<file path="src/rtl/read_from_fifo_rx_if.sv">
// Handshake bundle between the RX FIFO drain and its FIFO/consumer environment.
interface read_from_fifo_rx_if #(
   parameter int DATA_W = 8,
   parameter int CNT_W  = 16
);
   logic              fifo_empty;
   logic [DATA_W-1:0] fifo_rdata;
   logic              rd_en;
   logic [DATA_W-1:0] data_out;
   logic              data_valid;
   logic              ready;
   logic [CNT_W-1:0]  byte_cnt;

   modport master (
      input  fifo_empty, fifo_rdata, ready,
      output rd_en, data_out, data_valid, byte_cnt
   );

   modport slave (
      output fifo_empty, fifo_rdata, ready,
      input  rd_en, data_out, data_valid, byte_cnt
   );
endinterface

</file>
<file path="src/rtl/read_from_fifo_rx.sv">
// RX FIFO drain: strobes one read, waits RD_LAT cycles, holds the byte on valid/ready (rd_en -> data_valid is RD_LAT+1 cycles).
// Back-pressure: while ready is low the byte is held and no further reads are issued; GAP idle cycles follow each handshake.
module read_from_fifo_rx #(
   parameter int DATA_W = 8,
   parameter int RD_LAT = 1,
   parameter int GAP    = 3,
   parameter int CNT_W  = 16
) (
   input logic                 ckht,
   input logic                 rst,
   read_from_fifo_rx_if.master bus
);

   typedef enum logic [2:0] {
      S_IDLE = 3'd0,
      S_READ = 3'd1,
      S_WAIT = 3'd2,
      S_HOLD = 3'd3,
      S_GAP  = 3'd4
   } state_t;

   localparam logic [1:0] WAIT_LAST = 2'(RD_LAT - 1);
   localparam logic [3:0] GAP_LAST  = (GAP == 0) ? 4'd0 : 4'(GAP - 1);

   state_t            state;
   logic [1:0]        wait_cnt;
   logic [3:0]        gap_cnt;
   logic              rd_en_q;
   logic              valid_q;
   logic [DATA_W-1:0] data_q;
   logic [CNT_W-1:0]  cnt_q;

   always_ff @(posedge ckht or negedge rst) begin
      if (!rst) begin
         state    <= S_IDLE;
         wait_cnt <= '0;
         gap_cnt  <= '0;
         rd_en_q  <= 1'b0;
         valid_q  <= 1'b0;
         data_q   <= '0;
         cnt_q    <= '0;
      end else begin
         case (state)
            S_IDLE: begin
               if (!bus.fifo_empty) begin
                  state   <= S_READ;
                  rd_en_q <= 1'b1;
               end
            end
            S_READ: begin
               state    <= S_WAIT;
               rd_en_q  <= 1'b0;
               wait_cnt <= '0;
            end
            S_WAIT: begin
               // fifo_rdata is valid only in the last WAIT cycle
               if (wait_cnt == WAIT_LAST) begin
                  data_q  <= bus.fifo_rdata;
                  valid_q <= 1'b1;
                  state   <= S_HOLD;
               end else begin
                  wait_cnt <= wait_cnt + 2'd1;
               end
            end
            S_HOLD: begin
               if (bus.ready) begin
                  valid_q <= 1'b0;
                  cnt_q   <= cnt_q + 1'b1;
                  if (GAP != 0) begin
                     state   <= S_GAP;
                     gap_cnt <= '0;
                  end else if (!bus.fifo_empty) begin
                     state   <= S_READ;
                     rd_en_q <= 1'b1;
                  end else begin
                     state <= S_IDLE;
                  end
               end
            end
            S_GAP: begin
               if (gap_cnt == GAP_LAST) begin
                  state <= S_IDLE;
               end else begin
                  gap_cnt <= gap_cnt + 4'd1;
               end
            end
            default: begin
               state   <= S_IDLE;
               rd_en_q <= 1'b0;
               valid_q <= 1'b0;
            end
         endcase
      end
   end

   assign bus.rd_en      = rd_en_q;
   assign bus.data_valid = valid_q;
   assign bus.data_out   = data_q;
   assign bus.byte_cnt   = cnt_q;

endmodule

</file>
<file path="src/flat_wrapper.sv">
// flat-port wrapper written by rule: the top's interface ports become plain ports
module read_from_fifo_rx_flat 
#(
   parameter int DATA_W = 8,
   parameter int RD_LAT = 1,
   parameter int GAP    = 3,
   parameter int CNT_W  = 16
)
  (ckht, rst, bus_fifo_empty, bus_fifo_rdata, bus_ready, bus_rd_en, bus_data_out, bus_data_valid, bus_byte_cnt);
  read_from_fifo_rx_if #(.DATA_W(DATA_W), .CNT_W(CNT_W)) bus_i ();
  input logic ckht;
  input logic rst;
  input wire logic [$bits(bus_i.fifo_empty)-1:0] bus_fifo_empty;
  input wire logic [$bits(bus_i.fifo_rdata)-1:0] bus_fifo_rdata;
  input wire logic [$bits(bus_i.ready)-1:0] bus_ready;
  output wire logic [$bits(bus_i.rd_en)-1:0] bus_rd_en;
  output wire logic [$bits(bus_i.data_out)-1:0] bus_data_out;
  output wire logic [$bits(bus_i.data_valid)-1:0] bus_data_valid;
  output wire logic [$bits(bus_i.byte_cnt)-1:0] bus_byte_cnt;
  assign bus_i.fifo_empty = bus_fifo_empty;
  assign bus_i.fifo_rdata = bus_fifo_rdata;
  assign bus_i.ready = bus_ready;
  assign bus_rd_en = bus_i.rd_en;
  assign bus_data_out = bus_i.data_out;
  assign bus_data_valid = bus_i.data_valid;
  assign bus_byte_cnt = bus_i.byte_cnt;
  read_from_fifo_rx #(.DATA_W(DATA_W), .RD_LAT(RD_LAT), .GAP(GAP), .CNT_W(CNT_W)) u_core (.ckht(ckht), .rst(rst), .bus(bus_i));
endmodule
</file>
<file path="config.mk">
export PLATFORM = asap7
export DESIGN_NAME = read_from_fifo_rx_flat
export DESIGN_NICKNAME = d
export VERILOG_FILES = /design/src/rtl/read_from_fifo_rx_if.sv /design/src/rtl/read_from_fifo_rx.sv /design/src/flat_wrapper.sv
export SDC_FILE = /design/constraint.sdc
export NUM_CORES = 1
export LEC_CHECK = 0
export ABC_CLOCK_PERIOD_IN_PS = 730
export BUFFER_PORTS_ARGS = -buffer_cell BUFx2_ASAP7_75t_R
export CELL_PAD_IN_SITES_DETAIL_PLACEMENT = 1
export CELL_PAD_IN_SITES_GLOBAL_PLACEMENT = 1
export CORE_MARGIN = 1.5
export CORE_UTILIZATION = 40
export CORNER = TC
export CTS_BUF_LIST = BUFx4_ASAP7_75t_R
export DETAILED_ROUTE_END_ITERATION = 6
export HOLD_SLACK_MARGIN = 6.0
export PLACE_DENSITY = 0.79
export SLEW_MARGIN = 20
export SYNTH_ARGS = -nofsm -noshare
export SYNTH_HDL_FRONTEND = slang
export SYNTH_SLANG_ARGS = --single-unit
</file>
<file path="constraint.sdc">
# times in ps, capacitances in fF
create_clock -name ckht -period 730 [get_ports ckht]
set_clock_uncertainty 20 [all_clocks]
set_input_delay 36.5 -clock ckht [delete_from_list [all_inputs] [get_ports ckht]]
set_output_delay 36.5 -clock ckht [all_outputs]
set_load 5 [all_outputs]
</file>
==> impl_metrics.py, run 1 <==
metrics = {
    "cts": {
        "cts_resized": 0,
        "cts_buffer_depth": 2,
        "cts_tree": "done",
        "numCtsBuffers": 5,
        "htree_num_levels": 2,
        "clkSinkCount": 35,
        "cts-root-buf": "BUFx4",
        "cts_setup_buffers": 0,
        "hold_buffers": 22,
        "worstSkewPairLatency_ps": 55,
        "clkTransAtPathRegs_ps": 22,
    },
    "finish": {
        "final_common_cell": "BUFx2",
        "ff_latch_area_um2": 13.3,
        "syn_to_final_growth_pct": 30.3,
        "final_nets": 272,
        "mostFrequentLayoutCells": "BUFx2 (59), DFFASRHQNx1 (35), TIEHIx1 (35), INVx1 (34), XNOR2x2 (13)",
        "multi_input_area_um2": 9.94,
        "diodes": 0,
        "fillers": 446,
        "final_layout_size_suffix_gt1_share_pct": 38.7,
        "stdcell_area_um2": 32.9,
    },
    "floorplan": {
        "rows": 28,
        "core-area_um2": 59.6,
        "die_h_um": 10.9,
        "fp.dieW_um": 10.9,
        "io-pin-count": 38,
        "start_util_pct": 42.3,
        "die-area_um2": 120,
    },
    "place": {
        "dpl_cell_area_um2": 30.6,
        "place_congestion": 0.516,
        "dp_hpwl_um": 346,
        "io_buffers": 37,
    },
    "detailed_routing": {
        "ant_nets": 0,
        "wire_per_inst_um": 1.53,
        "viasPerCell": 5.60,
        "dr.pass1.iters": 3,
        "routed_wl_um": 486,
        "vias": 1774,
        "drc": 0,
        "drt_first_iter_violations": 46,
    },
    "timing": {
        "setup_tns_ps": 0,
        "tightest_slew_ps": 150,
        "slew_headroom_pct": 53.2,
        "period_share_pct": 45.2,
        "finalSetupViolCount": 0,
        "hold_slack_ps": 10.2,
        "timing.fmax_ghz": 3.03,
        "period_needed_ps": 330,
        "rsz0062_at_grt": "no",
        "hold_viol": 0,
        "drv_slew": 0,
    },
    "synth": {
        "netlist_area_um2": 25.2,
        "yosys_warnings": 1,
        "ys_ff_latch": 35,
        "ys_types": 25,
        "avgSynthCellArea_um2": 0.152,
        "ys_seq_area_share_pct": 52.6,
        "syn_inst": 166,
    },
    "grt": {
        "grt_overflow_total": 0,
        "grt_start_max_net_pins": 36,
        "grt_pass1_vias": 1741,
        "grt_pass1_wl_um": 818,
        "grtUsageTotal_pct": 5.19,
    },
    "power": {
        "vdd_drop_max_v": 0.00145,
        "power_density_mw_per_mm2": 6800,
        "leakagePower_nw": 22.8,
    },
    "job": {
        "maxCapViolCount": 0,
    },
    "worst_setup_path": {
        "cp_slowest_stage_delay_ps": 99,
        "startpoint": "u_core.state[2]",
        "crit_slowest_cell": "OR4x1",
        "cpLargestDelayFamily": "simple AND/OR/NAND/NOR gates",
        "timing.rr.start": "u_core.state[2]",
        "setup.worst_path.class": "reg -> reg",
        "worstPathCellList": "INVx1 > OR4x1 > NAND2x1 > OA21x2",
        "critPathMaxFanout": 17,
        "crit_arrival_ps": 349,
        "critPathCaptureType": "flip-flop",
        "worstSetupStartpointType": "flip-flop",
        "cp_num_buf_inv": 1,
        "critPathRequiredTime_ps": 748,
    },
    "outcome": {
        "status": "finished, final reports clean",
    },
    "min_path": {
        "hold_start": "bus_fifo_empty",
        "hp-class": "in -> reg",
    },
}
synth_stat cells (all sizes together):
library cell | n | share of area, %
OA21 | 11 | 4.5
AND3 | 2 | 0.69
OAI21 | 7 | 3.2
AO21 | 5 | 1.7
AOI22 | 1 | 0.58
AO32 | 1 | 0.46
NAND2 | 12 | 4.2
OA211 | 1 | 0.46
AOI21 | 1 | 0.46
BUF | 6 | 1.9
OR5 | 6 | 2.8
NOR2 | 2 | 0.69
XNOR2 | 15 | 9.7
OR2 | 5 | 1.7
AND4 | 2 | 0.81
XOR2 | 1 | 0.64
DFFASRHQN | 35 | 53
AO221 | 1 | 0.58
AND2 | 3 | 1.0
INV | 34 | 5.9
OR4 | 7 | 2.8
OR3 | 7 | 2.4
TIEHI | 1 | 0.17
state kept, by name (all words and copies together), names as in the netlist:
name / count
u_core.wait_cnt: 2
u_core.state: 3
u_core.bus.data_out: 8
u_core.bus.byte_cnt: 16
u_core.bus.data_valid: 1
u_core.bus.rd_en: 1
u_core.gap_cnt: 4
worst reg2reg max path: stages (launching register included):
cell and delay, ps:
DFFASRHQNx1 93, INVx1 42, OR4x1 99, NAND2x1 33, OA21x2 26
metrics by stage:
stage               power, mW  setup WS [ps]  cells  util, %
floorplan               0.171            428    200        -
global placement        0.187            411    287     51.3
detailed placement      0.189            406    287     51.3
CTS                     0.225            404    317     55.1
global route            0.233            388    317     55.1
finish                  0.223            400    317     55.1
power breakdown:
| group | total [mW] | switching, mW | internal, mW |
|---|---|---|---|
| clock network | 0.0332 | 0.0196 | 0.0136 |
| logic | 0.103 | 0.0580 | 0.0449 |
| registers | 0.0872 | 0.0185 | 0.0687 |
| total | 0.223 | 0.0961 | 0.127 |
area by class of cell:
class | instances | area share (%)
clock buffer | 5 | 1.55
clock inverter | 3 | 0.577
inverter | 34 | 4.53
multi-input combinational | 90 | 30.3
sequential | 35 | 40.4
tap | 56 | 4.97
tie | 35 | 4.66
timing repair buffer | 59 | 13.1
cells by family after synthesis:
group           count (synthesis)  share of synthesized area, %
flops                          35                          52.6
simple gates                   46                          17.2
compound gates                 28                          12.0
xor+xnor                       16                          10.3
other cells                     1                         0.173
buf+inv                        40                          7.80
final timing paths:
kind / end / cells after the start / slack (ps)
hold reg to reg: u_core.bus.data_valid / 1 / 36
setup reg to reg: u_core.bus.data_out[1] / 4 / 400
hold / removal: u_core.bus.rd_en / 4 / 10
setup / recovery: u_core.bus.data_out[1] / 4 / 400
min in group asynchronous: u_core.bus.byte_cnt[10] / 3 / 16
max in group asynchronous: u_core.gap_cnt[0] / 3 / 642
per-layer routing:
metal	track usage (%)	wire length (um)	vias to the layer above	part of all wire [%]
M1	-	-	685	-
M2	10.7	183	1000	38
M3	10.3	246	66	51
M4	1.98	35	23	7.2
M5	2.29	20	0	4.1
M6	0	0	0	0
M7	0	0	-	0
Power figures use the tool's default switching activity.
==> inputs of run 2 (changes only) <==
- ABC_CLOCK_PERIOD_IN_PS: 730 -> 290
- PLACE_DENSITY: 0.79 -> 0.82
- clock period: 730 -> 290 ps (I/O delays scaled with it)
==> impl_metrics.py, run 2 (synthesized netlist as in run 1, its figures left out) <==
metrics = {
    "detailed_routing": {
        "dr.pass1.iters": 3,
        "ant_nets": 0,
        "vias": 1928,
        "wire_per_inst_um": 1.59,
        "routed_wl_um": 555,
        "viasPerCell": 5.54,
        "drc": 0,
        "drt_first_iter_violations": 33,
    },
    "worst_setup_path": {
        "cp_slowest_stage_delay_ps": 63,
        "crit_slowest_cell": "DFFASRHQNx1",
        "worstPathCellList": "OR5x1 > OR5x1 > OR3x1 > XNOR2x2",
        "timing.rr.start": "u_core.bus.byte_cnt[3]",
        "worstSetupStartpointType": "flip-flop",
        "cpLargestDelayFamily": "simple AND/OR/NAND/NOR gates",
        "cp_num_buf_inv": 0,
        "reg2reg_slack_ps": 8,
        "reg2reg_to": "u_core.bus.byte_cnt[10]",
        "critPathCaptureType": "flip-flop",
        "crit_arrival_ps": 304,
        "reg2reg_depth": 4,
        "setup.worst_path.class": "reg -> reg",
        "critPathRequiredTime_ps": 312,
        "cp_common_cell": "OR5x1",
        "critPathMaxFanout": 5,
    },
    "cts": {
        "worstSkewPairLatency_ps": 56,
        "numCtsBuffers": 5,
        "cts_resized": 0,
        "clkSinkCount": 35,
        "cts-root-buf": "BUFx4",
        "clkTransAtPathRegs_ps": 24,
        "cts_tree": "done",
        "htree_num_levels": 2,
        "cts_buffer_depth": 2,
    },
    "timing": {
        "timing.fmax_ghz": 3.55,
        "rsz0062_at_grt": "no",
        "hold_slack_ps": 7.34,
        "finalSetupViolCount": 0,
        "slew_headroom_pct": 52.1,
        "period_needed_ps": 282,
        "setup_ws_ps": 8.01,
        "drv_slew": 0,
        "period_share_pct": 97.2,
        "hold_viol": 0,
        "tightest_slew_ps": 153,
        "setup_tns_ps": 0,
    },
    "place": {
        "io_buffers": 37,
        "dp_worst_setup_slack_ps": -2.89,
        "dp.cells": 304,
        "dpl_cell_area_um2": 32.0,
        "dp_hpwl_um": 380,
        "place_congestion": 0.524,
    },
    "finish": {
        "final_nets": 303,
        "final_cells": 348,
        "largest_register_ffs": 16,
        "final_common_cell": "BUFx2",
        "final_layout_size_suffix_gt1_share_pct": 45.2,
        "stdcell_area_um2": 35.5,
        "mostFrequentLayoutCells": "BUFx2 (71), DFFASRHQNx1 (35), TIEHIx1 (35), INVx1 (34), BUFx3 (19)",
        "diodes": 0,
        "syn_to_final_growth_pct": 40.8,
        "fillers": 461,
        "utilization_pct": 59.6,
    },
    "power": {
        "combPwrFrac_pct": 52.2,
        "power_density_mw_per_mm2": 17300,
        "switching_power_mw": 0.262,
        "p_int_mw": 0.353,
        "p_sw_share_pct": 42.5,
        "p_clk_share_pct": 15.1,
        "vdd_drop_max_v": 0.00379,
        "finalPower_mw": 0.615,
        "leakagePower_nw": 26.7,
        "power_frac_seq_pct": 32.7,
    },
    "grt": {
        "grtUsageTotal_pct": 5.78,
        "grt_pass1_wl_um": 912,
        "grt_overflow_total": 0,
        "grt_start_max_net_pins": 36,
        "grt_pass1_vias": 1921,
    },
    "job": {
        "maxCapViolCount": 0,
    },
    "floorplan": {
        "io-pin-count": 38,
        "die_h_um": 10.9,
        "core-area_um2": 59.6,
        "fp.dieW_um": 10.9,
        "start_util_pct": 42.3,
        "die-area_um2": 120,
        "rows": 28,
    },
    "min_path": {
        "hp-class": "in -> async",
    },
    "outcome": {
        "status": "finished, final reports clean",
    },
}
==> run 2: worst register-to-register path: stages (launching register included) <==
cell and delay [ps]:
DFFASRHQNx1 63, OR5x1 52, OR5x1 63, OR3x1 39, XNOR2x2 30
==> run 2: final cells by class <==
type                            instances  area [um2]  area share [%]
Tap cell                               56        1.63            4.60
Clock inverter                          3       0.292           0.821
Clock buffer                            5       0.510            1.44
Inverter                               34        1.49            4.19
Sequential cell                        35        13.3            37.4
Timing Repair Buffer                   90        6.84            19.3
Multi-Input combinational cell         90        9.94            28.0
Tie cell                               35        1.53            4.31
==> run 2: what timing repair did <==
item                                    CTS  global route
endpoints found under the setup margin    1             1
setup buffers                             0             2
hold buffers                             34             0
hold endpoints to repair                 47             0
pin swaps                                 1             2
==> run 2: layer usage <==
metal  wire length, um  track usage, %
M5                  20            1.94
M2                 209            12.1
M3                 293            12.2
M7                   0               0
M4                  32            1.85
M6                   0               0
==> run 2: how the worst max path moves through the flow <==
stage	startpoint	to	slack, ps	depth (start not counted)
2_1_floorplan	u_core.bus.byte_cnt[2]	u_core.bus.byte_cnt[12]	-8	5
3_3_place_gp	u_core.bus.byte_cnt[3]	u_core.bus.byte_cnt[12]	5	4
3_5_place_dp	u_core.bus.byte_cnt[2]	u_core.bus.byte_cnt[12]	-3	4
4_1_cts	u_core.bus.byte_cnt[2]	u_core.bus.byte_cnt[12]	4	4
5_1_grt	u_core.bus.byte_cnt[2]	u_core.bus.byte_cnt[10]	3	4
6_report	u_core.bus.byte_cnt[3]	u_core.bus.byte_cnt[10]	8	4
==> run 2: power by group through the flow <==
stage          clock (mW)  sequential (mW)  combinational [mW]
2_1_floorplan           0            0.204               0.226
3_3_place_gp            0            0.203               0.299
3_5_place_dp            0            0.205               0.303
4_1_cts            0.0936            0.201               0.317
5_1_grt            0.0982            0.204               0.337
6_report           0.0931            0.201               0.321
